[src/rtl/mips_pkg.sv]
// Shared definitions for the MIPS data-memory path: bus width defaults and
// the arbiter state encoding.
package mips_pkg;

  localparam int DATA_W_DEF = 32;
  localparam int ADDR_W_DEF = 32;

  typedef enum logic [1:0] {
    ARB_IDLE  = 2'd0,
    ARB_PEND  = 2'd1,
    ARB_FORCE = 2'd2
  } arb_state_t;

  // Counter width able to hold 0..max_wait.
  function automatic int wait_cnt_width(input int max_wait);
    return $clog2(max_wait + 1);
  endfunction

endpackage

[src/rtl/arb_wait_counter.sv]
// Saturating denial counter for the DBG port; at_limit flags that the next
// denial is the last one allowed before DBG must be forced through.
module arb_wait_counter
  import mips_pkg::*;
#(
  parameter int MAX_WAIT = 4,
  parameter int CNT_W    = wait_cnt_width(MAX_WAIT)
) (
  input  logic Clk,
  input  logic Reset,
  input  logic clr,
  input  logic inc,
  output logic at_limit
);

  localparam logic [CNT_W:0] LIMIT = (CNT_W + 1)'(MAX_WAIT);

  logic [CNT_W-1:0] wait_cnt;

  assign at_limit = (({1'b0, wait_cnt} + (CNT_W + 1)'(1)) == LIMIT);

  // Holds at MAX_WAIT-1 once the limit is reached; the FSM sits in FORCE then.
  always_ff @(posedge Clk) begin
    if (Reset || clr) begin
      wait_cnt <= '0;
    end else if (inc && !at_limit) begin
      wait_cnt <= wait_cnt + CNT_W'(1);
    end
  end

endmodule

[src/rtl/dmem_arbiter.sv]
// Single-port data memory arbiter: the CPU has fixed priority, and a bounded
// wait counter forces a one-cycle CPU stall so the debug master cannot starve.
module dmem_arbiter
  import mips_pkg::*;
#(
  parameter int DATA_W   = DATA_W_DEF,
  parameter int ADDR_W   = ADDR_W_DEF,
  parameter int MAX_WAIT = 4
) (
  input  logic              Clk,
  input  logic              Reset,
  input  logic              cpu_req,
  input  logic              cpu_we,
  input  logic [ADDR_W-1:0] cpu_addr,
  input  logic [DATA_W-1:0] cpu_wdata,
  output logic [DATA_W-1:0] cpu_rdata,
  output logic              cpu_stall,
  input  logic              dbg_req,
  input  logic              dbg_we,
  input  logic [ADDR_W-1:0] dbg_addr,
  input  logic [DATA_W-1:0] dbg_wdata,
  output logic              dbg_gnt,
  output logic [DATA_W-1:0] dbg_rdata,
  output logic              dbg_valid,
  output logic [ADDR_W-1:0] mem_a,
  output logic [DATA_W-1:0] mem_wd,
  output logic              mem_we,
  input  logic [DATA_W-1:0] mem_rd
);

  arb_state_t state;
  logic       at_limit;
  logic       wait_clr;
  logic       wait_inc;

  // DBG only beats an active CPU access once it has been forced.
  assign dbg_gnt   = dbg_req & (~cpu_req | (state == ARB_FORCE));
  assign cpu_stall = dbg_gnt & cpu_req;
  assign cpu_rdata = mem_rd;

  always_comb begin
    mem_a  = cpu_addr;
    mem_wd = cpu_wdata;
    mem_we = cpu_we & cpu_req;
    if (dbg_gnt) begin
      mem_a  = dbg_addr;
      mem_wd = dbg_wdata;
      mem_we = dbg_we;
    end
  end

  assign wait_clr = dbg_gnt | ~dbg_req;
  assign wait_inc = dbg_req & ~dbg_gnt;

  arb_wait_counter #(
    .MAX_WAIT (MAX_WAIT)
  ) u_wait (
    .Clk      (Clk),
    .Reset    (Reset),
    .clr      (wait_clr),
    .inc      (wait_inc),
    .at_limit (at_limit)
  );

  // Arbiter state plus the registered DBG response (read data and ack pulse).
  always_ff @(posedge Clk) begin
    if (Reset) begin
      state     <= ARB_IDLE;
      dbg_valid <= 1'b0;
      dbg_rdata <= '0;
    end else begin
      dbg_valid <= dbg_gnt;
      if (dbg_gnt && !dbg_we) begin
        dbg_rdata <= mem_rd;
      end
      if (wait_inc) begin
        state <= at_limit ? ARB_FORCE : ARB_PEND;
      end else begin
        state <= ARB_IDLE;
      end
    end
  end

endmodule

[config.mk]
export PLATFORM = ihp-sg13g2
export DESIGN_NAME = dmem_arbiter
export DESIGN_NICKNAME = d
export VERILOG_FILES = /design/src/rtl/mips_pkg.sv /design/src/rtl/arb_wait_counter.sv /design/src/rtl/dmem_arbiter.sv
export SDC_FILE = /design/constraint.sdc
export NUM_CORES = 1
export LEC_CHECK = 0
export ABC_AREA = 0
export BUFFER_PORTS_ARGS = -buffer_cell sg13g2_buf_2
export CORE_AREA = 18 18 173 99
export CTS_CLUSTER_SIZE = 8
export DETAILED_ROUTE_END_ITERATION = 8
export DIE_AREA = 0 0 191 117
export GPL_TIMING_DRIVEN = 0
export HOLD_SLACK_MARGIN = 0.03
export PLACE_DENSITY = 0.87
export SLEW_MARGIN = 20
export SYNTH_ARGS = -nofsm -noshare
export SYNTH_HDL_FRONTEND = slang
export SYNTH_SLANG_ARGS = --single-unit
[constraint.sdc]
create_clock -name Clk -period 1.3 [get_ports Clk]
set_input_delay 0.13 -clock Clk [delete_from_list [all_inputs] [get_ports Clk]]
set_output_delay 0.13 -clock Clk [all_outputs]
set_load 0.02 [all_outputs]
Word-level counts from Yosys, hierarchy flattened
Cells that the tools add are included.
{"block": "word_totals", "regBits": 38}
{"block": "classes", "n_reduce_logical": 6, "addsub": 2, "muxes": 4, "n_eq_ne": 2, "bitwise": 10}
{"operator": "2-to-1 mux 32 bit", "n": 2}
{"operator": "adder 3 x 1 -> 4 bit, second input constant", "n": 1}
{"operator": "AND 1 bit", "n": 4}
{"operator": "equality test 4 x 3 -> 1 bit, second input constant", "n": 1}
{"operator": "inverter 1 bit", "n": 4}
{"operator": "adder 3 x 1 -> 3 bit, second input constant", "n": 1}
{"operator": "equality test 2 bit, second input constant", "n": 1}
{"operator": "logical AND 1 bit", "n": 2}
{"operator": "zero test 1 bit", "n": 2}
{"operator": "2-to-1 mux 2 bit", "n": 1}
{"operator": "bitwise OR 1 bit", "n": 2}
{"operator": "OR reduction 2 bit", "n": 1}
{"operator": "logical OR 1 bit", "n": 1}
{"operator": "2-to-1 mux 1 bit", "n": 1}

Longest topological paths before layout
Gate-level depths: netlist of run 1.
{"block": "logic_depth", "depth_word": 7, "mapped_depth": 6}

By module
From an unflattened synthesis of run 1, not the netlist that was laid out.
{"block": "unflattened", "hier_cells": 277, "hier_area_um2": 5109.4}
{"module": "dmem_arbiter", "n_inst": 1, "area_per_inst_um2": 4831.7, "cells_each": 261}
{"module": "arb_wait_counter", "n_inst": 1, "area_per_inst_um2": 277.6, "cells_each": 16}

Worst setup path after synthesis of run 1
Ideal clock, no wire load.
{"block": "synth_timing", "path_kind": "reg2out", "startpoint": "reg state[0]", "endpoint": "out mem_a[16]", "arrival_ns": 0.842, "path_stages_with_launch": 7, "slack_ns": 0.328, "cell_sequence": "dfrbpq_1 nand2b_2 a21o_2 inv_4 buf_16 buf_16 mux2_1"}
{"block": "synth_between", "elab_chain_cells": 4}
{"element": "from (decl)", "line": "dmem_arbiter.sv:31", "text": "arb_state_t state;"}
{"element": "from (signal assigned)", "line": "dmem_arbiter.sv:77", "text": "state <= at_limit ? ARB_FORCE : ARB_PEND;"}
{"element": "equality test 2 bit", "line": "dmem_arbiter.sv:37", "text": "assign dbg_gnt = dbg_req & (~cpu_req | (state == ARB_FORCE));"}
{"element": "bitwise OR 1 bit", "line": "dmem_arbiter.sv:37"}
{"element": "AND 1 bit", "line": "dmem_arbiter.sv:37"}
{"element": "via dbg_gnt", "line": "dmem_arbiter.sv:22", "text": "output logic dbg_gnt,"}
{"element": "2-to-1 mux 32 bit", "line": "dmem_arbiter.sv:45", "text": "if (dbg_gnt) begin"}
{"element": "to (decl)", "line": "dmem_arbiter.sv:25", "text": "output logic [ADDR_W-1:0] mem_a,"}
The timed path passes the listed nets, and every way through them passes these cells.

Worst setup path in the final report of run 1
{"block": "layout_timing", "startpoint": "reg state[0]", "endpoint": "out mem_a[17]"}
{"block": "layout_between", "elab_chain_cells": 4}
{"element": "equality test 2 bit", "line": "dmem_arbiter.sv:37"}
{"element": "bitwise OR 1 bit", "line": "dmem_arbiter.sv:37"}
{"element": "AND 1 bit", "line": "dmem_arbiter.sv:37"}
{"element": "2-to-1 mux 32 bit", "line": "dmem_arbiter.sv:45"}
No other way between the ends.

==> results of run 1 <==
-- cell usage after synthesis --
| cell | instances | area share [%] |
|---|---|---|
| a21o_2 | 1 | 0.29 |
| nand4_1 | 1 | 0.22 |
| inv_1 | 2 | 0.22 |
| a21oi_2 | 1 | 0.29 |
| mux2_2 | 6 | 2.4 |
| buf_8 | 5 | 2.3 |
| nand3_1 | 1 | 0.18 |
| inv_4 | 1 | 0.22 |
| o21ai_1 | 1 | 0.18 |
| a21oi_1 | 2 | 0.36 |
| and2_1 | 1 | 0.18 |
| buf_1 | 39 | 5.6 |
| nand2b_1 | 2 | 0.36 |
| nor2_1 | 5 | 0.72 |
| nand2_1 | 3 | 0.43 |
| nor2b_1 | 65 | 12 |
| mux2_1 | 90 | 32 |
| dfrbpq_1 | 38 | 37 |
| buf_16 | 5 | 4.5 |
| nand2b_2 | 1 | 0.29 |
| tiehi | 1 | 0.14 |
-- state kept, by name, summed over array words and instances (netlist names) --
register	flops
dbg_valid	1
dbg_rdata	32
u_wait.wait_cnt	3
state	2
-- worst max-delay path, stage by stage, from the launching register on --
cell	delay, ns
dfrbpq_1	0.16
nand2b_2	0.10
a21o_2	0.17
inv_4	0.05
buf_16	0.07
buf_16	0.07
buf_16	0.07
buf_16	0.07
mux2_1	0.19
buf_8	0.10
-- repair_timing --
item,4_1_cts,5_1_grt
gates cloned,0,0
resized for setup,36,13
endpoints found under the hold margin,0,0
setup buffers,7,6
endpoints found under the setup margin,61,62
pin swaps,1,2
-- final cells by class --
class / instances / area [µm²]
multi-input combinational: 180 / 2520
fill: 565 / 3310
buffer: 49 / 628
clock inverter: 2 / 10.9
tie: 38 / 276
sequential: 38 / 1860
clock buffer: 9 / 212
inverter: 3 / 21.8
timing repair buffer: 326 / 3430
-- kinds of logic after synthesis --
kind of cell | synth area share (%)
AOI/OAI and AO/OA | 1.12
buffers and inverters | 12.9
DFF | 37.0
muxes | 34.8
other | 0.144
and+or+nand+nor | 14.1
-- metrics by stage --
stage | TNS [ns] | util (%)
final | -0.239 | 73.0
after global routing | -3.53 | 73.0
after CTS | -1.87 | 71.4
after detailed placement | -16.27 | 66.1
after global placement | 0 | 65.1
after floorplan | 0 | -
-- final timing paths --
| path | from | endpoint | slack, ns |
|---|---|---|---|
| max | state[0]$_SDFF_PP0_ | mem_a[17] | -0.04 |
| min | dbg_req | u_wait.wait_cnt[0]$_SDFFE_PP0P_ | 0.21 |
| max reg2reg | state[0]$_SDFF_PP0_ | dbg_rdata[4]$_SDFFE_PP0P_ | 0.08 |
| min reg2reg | u_wait.wait_cnt[2]$_SDFFE_PP0P_ | u_wait.wait_cnt[2]$_SDFFE_PP0P_ | 0.30 |
-- layer usage --
layer	part of all wire [%]	global-route usage (%)	routed length, µm
Metal4	1.6	0.221	315
Metal2	61	29.8	12000
Metal3	38	16.1	7470
Metal5	0.025	0	5
-- cells in the final DEF (no fill, tap or decap) --
cell	n
nand3_1	1
nand4_1	1
a21o_2	1
buf_8	36
mux2_1	89
inv_1	4
a21oi_1	2
nor2_1	5
nand2_1	3
buf_1	57
nor2b_1	65
mux2_2	7
a21oi_2	1
dfrbpq_1	38
buf_2	280
and2_1	1
o21ai_1	1
buf_16	10
tiehi	38
inv_4	1
nand2b_2	1
buf_4	1
nand2b_1	2
-- power groups by stage --
stage               Clock, mW  Sequential [mW]  Combinational [mW]
detailed placement          0             1.65               0.869
global route            0.878             1.64                1.04
finish                  0.815             1.64               0.990
global placement            0             1.65               0.835
floorplan                   0             1.67               0.436
CTS                     0.829             1.64               0.948
==> results.cfg, run 1 <==
[timing]
finalCritPeriodShare_pct = 103
rsz0062_at_grt = yes
period_minus_slack_ns = 1.34
slew_viol_final = 0
clock_skew_ns = 0.00333
maxSlewHeadroom_pct = 89.8
hold_slack_ns = 0.207
hold_viol = 0
worst_pin_slew_ns = 0.255
maxClockFrequency_mhz = 748
worst_slack_ns = -0.0367
setup_viol_count_final = 27
drv_fanout = 0

[global_routing]
first_global_vias = 3417
grt_overflow = 0
grt_start_max_net_pins = 9
antenna_found_initial = 0
grt_pass1_wl_um = 27300
grt_usage_pct = 11.1

[floorplanning]
die_area_um2 = 22300
tapCellCount = 0
die_y_um = 117
row_count = 21
die_w_um = 191
fp.coreArea_um2 = 12300
ioPinCount = 298
start_util_pct = 41.1

[synthesis]
yosysSeqAreaShare_pct = 37.0
synth-seq-cells = 38
netlist_instances = 271
ys_types = 21
ys_warn_count = 1
syn_avg_cell_area_um2 = 18.6
netlist_area_um2 = 5040

[power]
total_power_mw = 3.45
p_sw_share_pct = 21.4
seq_power_share_pct = 47.6
internal_power_mw = 2.71
p_per_area_nw_per_um2 = 385
leakage_nw = 298
p_switching_mw = 0.738
power_frac_comb_pct = 28.7
p_clk_share_pct = 23.6
vdd_drop_max_v = 0.00340

[route]
dr.pass1.iters = 4
vias_per_cell = 4.84
wl_um = 19800
drcViolationCount = 0
vias = 3123
post_drt_wl_per_cell_um = 30.7
ant_nets = 0
drtIter0Drc = 148

[worst_setup_path]
ff2ff_path_depth = 7
crit_type = flop to output pin
cp-start-kind = flop
path_max_fanout = 8
critPathCaptureType = output pin
worstPathArrival_ns = 1.21
required_ns = 1.17

[placement]
dp_cells = 621
dpl-instance-area_um2 = 8110
gp_congestion = 0.608
dpl_worst_slack_ns = -0.472
port_buffers = 296
dp_hpwl_um = 17300

[clocking]
tritoncts = built
cts.sinks = 38
clock_latency_ns = 0.17
htreeDepth = 3
cts-root-buf = buf_8
cts_buffers = 9
holdBufCountCts = 0
cts_buffer_depth = 2
clk_pin_slew_ns = 0.02

[job]
drv_cap = 0

[run_status]
violations = setup timing
status = finished with violations

[min_path]
hold_class = input port to flop
worstHoldPathCells = 3

[layout]
nets = 811
final_cells = 645
final_cell_area_um2 = 8960
area_delta_synth_final_pct = 77.9
antennaDiodeCount = 0
drive_gt1_share_pct = 52.4
Note: power is estimated with default switching activity, not from simulation.
==> inputs of run 2 (changes only) <==
TNS_END_PERCENT = 1   (was unset)
==> results.cfg, run 2 (synthesis results as in run 1) <==
[run_status]
status = finished with violations
violations = setup timing

[power]
leakage_nw = 302
power_frac_comb_pct = 28.6
vdd_drop_max_v = 0.0114
seq_power_share_pct = 47.8
internal_power_mw = 2.70
p_switching_mw = 0.729
p_per_area_nw_per_um2 = 385
p_sw_share_pct = 21.2
p_clk_share_pct = 23.6

[layout]
final_cells = 640
nets = 806
final_cell_area_um2 = 8910
final_cell_mix = 282 x buf_2, 89 x mux2_1, 65 x nor2b_1, 52 x buf_1
area_delta_synth_final_pct = 76.8
regMostFlops = dbg_rdata
n_fill_cell = 567
drive_gt1_share_pct = 52.8
antennaDiodeCount = 0
mostFrequentLayoutCell = buf_2
reg.largest.list = dbg_rdata (32), u_wait.wait_cnt (3), state (2)
largest_reg_flops = 32

[floorplanning]
ioPinCount = 298
die_w_um = 191
die_area_um2 = 22300
row_count = 21
die_y_um = 117
tapCellCount = 0
start_util_pct = 41.1
fp.coreArea_um2 = 12300

[clocking]
cts.sinks = 38
cts-root-buf = buf_8
tritoncts = built
cts_buffers = 9
htreeDepth = 3
cts_buffer_depth = 2
clock_latency_ns = 0.16
clk_pin_slew_ns = 0.02

[route]
dr.pass1.iters = 4
drtIter0Drc = 198
vias_per_cell = 4.83
vias = 3092
wl_um = 19500
ant_nets = 0
drcViolationCount = 0
post_drt_wl_per_cell_um = 30.5

[worst_setup_path]
cp_common_cell = buf_16
critPathCaptureType = output pin
required_ns = 1.17
crit_chain = nand2b_2 -> a21o_2 -> inv_4 -> buf_16 -> buf_16 -> buf_16 -> buf_16 -> mux2_1 -> buf_8
ff2ff_path_depth = 6
path_max_fanout = 8
worstPathArrival_ns = 1.21
crit_type = flop to output pin
max_stage_delay_ns = 0.19
rrSetupSlack_ns = 0.15
slowest_stage = mux2_1
cp-start-kind = flop

[min_path]
worstHoldPathCells = 3
hold_class = input port to flop

[global_routing]
grt_usage_pct = 11.1
antenna_found_initial = 0
first_global_vias = 3407
grt_start_max_net_pins = 9
grt_overflow = 0
grt_pass1_wl_um = 27200

[timing]
setup_viol_count_final = 34
slew_viol_final = 0
drv_fanout = 0
period_minus_slack_ns = 1.34
maxSlewHeadroom_pct = 89.8
hold_viol = 0
worst_pin_slew_ns = 0.255
hold_slack_ns = 0.208
maxClockFrequency_mhz = 744
worst_slack_ns = -0.0440
clock_skew_ns = 0.00248
finalCritPeriodShare_pct = 103
rsz0062_at_grt = yes

[job]
drv_cap = 0

[placement]
dp_cells = 621
dpl-instance-area_um2 = 8110
dp_hpwl_um = 17300
gp_congestion = 0.608
port_buffers = 296
[run 2: metrics by stage]
stage	util, %	power, mW	TNS (ns)	worst slack (ns)
after detailed placement	66.1	2.52	-16.27	-0.472
after global placement	65.1	2.49	0	0.177
final	72.6	3.43	-0.417	-0.0440
after global routing	72.6	3.55	-3.44	-0.112
after CTS	70.9	3.41	-1.98	-0.0747
after floorplan	-	2.11	0	0.328
[run 2: power groups by stage]
stage          clock, mW  sequential, mW  combinational [mW]
2_1_floorplan          0            1.67               0.436
4_1_cts            0.829            1.64               0.936
3_5_place_dp           0            1.65               0.869
6_report           0.809            1.64               0.982
3_3_place_gp           0            1.65               0.835
5_1_grt            0.878            1.64                1.03
[run 2: worst paths after layout]
path / from / end
max: state[0]$_SDFF_PP0_ / mem_a[17]
min: dbg_req / u_wait.wait_cnt[0]$_SDFFE_PP0P_
max reg2reg: state[0]$_SDFF_PP0_ / dbg_rdata[17]$_SDFFE_PP0P_
min reg2reg: u_wait.wait_cnt[2]$_SDFFE_PP0P_ / u_wait.wait_cnt[2]$_SDFFE_PP0P_
[run 2: final cells by class]
| class | count | area (µm²) | share of cell area [%] |
|---|---|---|---|
| Timing Repair Buffer | 321 | 3370 | 37.9 |
| Multi-Input combinational cell | 180 | 2520 | 28.3 |
| Sequential cell | 38 | 1860 | 20.9 |
| Buffer | 49 | 628 | 7.05 |
| Tie cell | 38 | 276 | 3.10 |
| Clock buffer | 9 | 212 | 2.38 |
| Inverter | 3 | 21.8 | 0.244 |
| Clock inverter | 2 | 10.9 | 0.122 |
[run 2: layer usage]
layer   part of all wire, %  global-route usage, %  routed length [µm]  vias to the layer above
Metal3                   38                   16.1                7430                       58
Metal2                   60                   29.7               11700                     1424
Metal4                  2.2                  0.221                 432                        0
Metal1                    -                      -                   -                     1610
Metal5                    0                      0                   0                        -
[run 2: critical path, delay by kind of cell (launching register included)]
family          cells  cell delay (ns)
mux                 1             0.19
compound gates      1             0.16
flops               1             0.16
buf+inv             6             0.43
simple gates        1             0.10
[run 2: what timing repair did]
action | 4_1_cts | 5_1_grt
pin swaps | 1 | 2
endpoints found under the setup margin | 61 | 61
gates resized for setup | 32 | 17
hold buffers | 0 | 0
setup buffers | 6 | 2
==> inputs of run 3 (changes only) <==
CORE_AREA = 18 18 174 100   (was 18 18 173 99)
DIE_AREA = 0 0 192 118   (was 0 0 191 117)
PLACE_DENSITY = 0.86   (was 0.87)
SYNTH_HIERARCHICAL = 1   (was unset)
==> results.cfg, run 3 <==
[power]
p_per_area_nw_per_um2 = 386
leakage_nw = 304
vdd_drop_max_v = 0.00454

[layout]
largest_reg_flops = 32
final_util_pct = 72.0
antennaDiodeCount = 0
regMostFlops = dbg_rdata
final-seq-area_um2 = 1860
final_cell_mix = 288 x buf_2, 89 x mux2_1, 64 x nor2b_1, 55 x buf_1
mostFrequentLayoutCell = buf_2
n_fill_cell = 575
drive_gt1_share_pct = 52.6
multi_input_area_um2 = 2570
area_delta_synth_final_pct = 74.0
reg.largest.list = dbg_rdata (32), u_wait/wait_cnt (3), state (2)
nets = 814

[timing]
hold_slack_ns = 0.120
rsz0062_at_grt = yes
setup_viol_count_final = 33
maxSlewHeadroom_pct = 91.5
worst_slack_ns = -0.0630
clock_skew_ns = 0.00463
drv_fanout = 0
worst_pin_slew_ns = 0.213
hold_viol = 0
period_minus_slack_ns = 1.36
finalCritPeriodShare_pct = 105
maxClockFrequency_mhz = 734
slew_viol_final = 0
finalSetupTns_ns = -1.16

[worst_setup_path]
r2r_start = state[0]$_SDFF_PP0_
critPathCaptureType = output pin
rrSetupSlack_ns = 0.16
slowest_stage = a21o_2
ff2ff_path_depth = 6
crit_type = flop to output pin
required_ns = 1.17
crit_chain = nand2b_2 -> a21o_2 -> inv_4 -> buf_16 -> buf_16 -> buf_16 -> buf_8 -> mux2_1 -> buf_2
crit_path_start = state[0]$_SDFF_PP0_
cp_top_family = buffers and inverters
max_stage_delay_ns = 0.17
cp_common_cell = buf_16
path_max_fanout = 8
r2r_end = dbg_rdata[20]$_SDFFE_PP0P_
worstPathArrival_ns = 1.23
crit_buf_inv = 6
cp-start-kind = flop

[clocking]
htreeDepth = 3
cts_buffer_depth = 2
clk_pin_slew_ns = 0.03
cts.sinks = 38
cts_buffers = 9
holdBufCountCts = 0
clock_latency_ns = 0.17
cts-root-buf = buf_8
tritoncts = built

[placement]
gp_congestion = 0.547
dp_hpwl_um = 17700
port_buffers = 297

[floorplanning]
die_w_um = 192
tapCellCount = 0
fp.coreArea_um2 = 12300
die_area_um2 = 22700
ioPinCount = 298
start_util_pct = 41.4
row_count = 21
die_y_um = 118

[synthesis]
ys_warn_count = 4
yosysTopAreaCell = dfrbpq_1
netlist_instances = 277
synth-seq-cells = 38
synth-main-ff-cell = dfrbpq_1
synthTopCellsByCount = 90 x mux2_1, 64 x nor2b_1, 39 x buf_1, 38 x dfrbpq_1, 6 x mux2_2
synth_area_leaders = dfrbpq_1 36%, mux2_1 32%, nor2b_1 11%, buf_1 5.5%, buf_16 4.4%
yosysTopAreaCellShare_pct = 36.4
ys_types = 25
syn_avg_cell_area_um2 = 18.4
netlist_area_um2 = 5110
post-synth-top-count-cell = mux2_1
yosysSeqAreaShare_pct = 36.4

[route]
drcViolationCount = 0
drtIter0Drc = 136
ant_nets = 0
wl_um = 20200
post_drt_wl_per_cell_um = 31.2
dr.pass1.iters = 4
vias = 3113
vias_per_cell = 4.80

[run_status]
status = finished with violations
violations = setup timing

[global_routing]
grt_start_max_net_pins = 9
grt_overflow = 0
first_global_vias = 3377
grt_pass1_wl_um = 27600
antenna_found_initial = 0
grt_usage_pct = 11.2

[min_path]
holdPathEnd = u_wait/wait_cnt[1]$_SDFFE_PP0P_
worstHoldPathCells = 2
hold_class = input port to flop
hold_start = Reset

[job]
drv_cap = 0
## run 3: cell types whose count changed in the layout (fill, tap and decap cells not counted), sizes merged
cell | before | now
and2 | 1 | 2
and3 | 0 | 2
buf | 379 | 383
inv | 5 | 6
nand2 | 3 | 2
nand3 | 1 | 2
nand4 | 1 | 0
nor2 | 5 | 4
nor2b | 65 | 64
nor3 | 0 | 2
nor4 | 0 | 1
## run 3: through the flow
step	cell area (µm²)	setup WS, ns	instances	power (mW)
CTS	8660	-0.0869	641	3.40
detailed placement	8190	-0.473	627	2.53
global route	8890	-0.118	648	3.54
floorplan	5370	0.328	313	2.11
finish	8890	-0.0630	648	3.43
global placement	8070	0.216	610	2.49
## run 3: metal layers
layer,part of all wire [%],GRT usage [%],vias to the layer above,wire (µm)
Metal1,-,-,1633,-
Metal2,59,29.2,1418,11900
Metal3,39,16.6,62,7800
Metal4,2.6,0.478,0,515
Metal5,0,0,-,0
## run 3: kinds of logic after synthesis
group,share of synthesized area (%)
AOI/OAI and AO/OA,1.10
buffers and inverters,13.0
other,0.284
DFF,36.4
and+or+nand+nor,14.9
muxes,34.3
## run 3: cell type report
cell class | instances | share of cell area, %
Inverter | 4 | 0.306
Clock inverter | 2 | 0.122
Buffer | 50 | 7.16
Clock buffer | 9 | 2.39
Tie cell | 38 | 3.10
Multi-Input combinational cell | 183 | 28.9
Timing Repair Buffer | 324 | 37.1
Sequential cell | 38 | 20.9
## run 3: power by group
part	internal, mW	total (mW)	switching, mW
Clock	0.512	0.827	0.314
Sequential	1.63	1.64	0.0104
Combinational	0.542	0.967	0.425
Total	2.68	3.43	0.749
## run 3: how the worst max path moves through the flow
stage	depth (start not counted)	slack, ns	end
CTS	9	-0.09	mem_a[26]
detailed placement	9	-0.47	mem_a[11]
global placement	7	0.22	mem_a[26]
global route	9	-0.12	mem_a[11]
floorplan	6	0.33	mem_a[22]
finish	9	-0.06	mem_a[7]
## run 3: timing repair
| item | in CTS | in global routing |
|---|---|---|
| pin swaps | 2 | 1 |
| endpoints found under the setup margin | 61 | 73 |
| setup buffers | 3 | 7 |
| gates resized for setup | 27 | 16 |
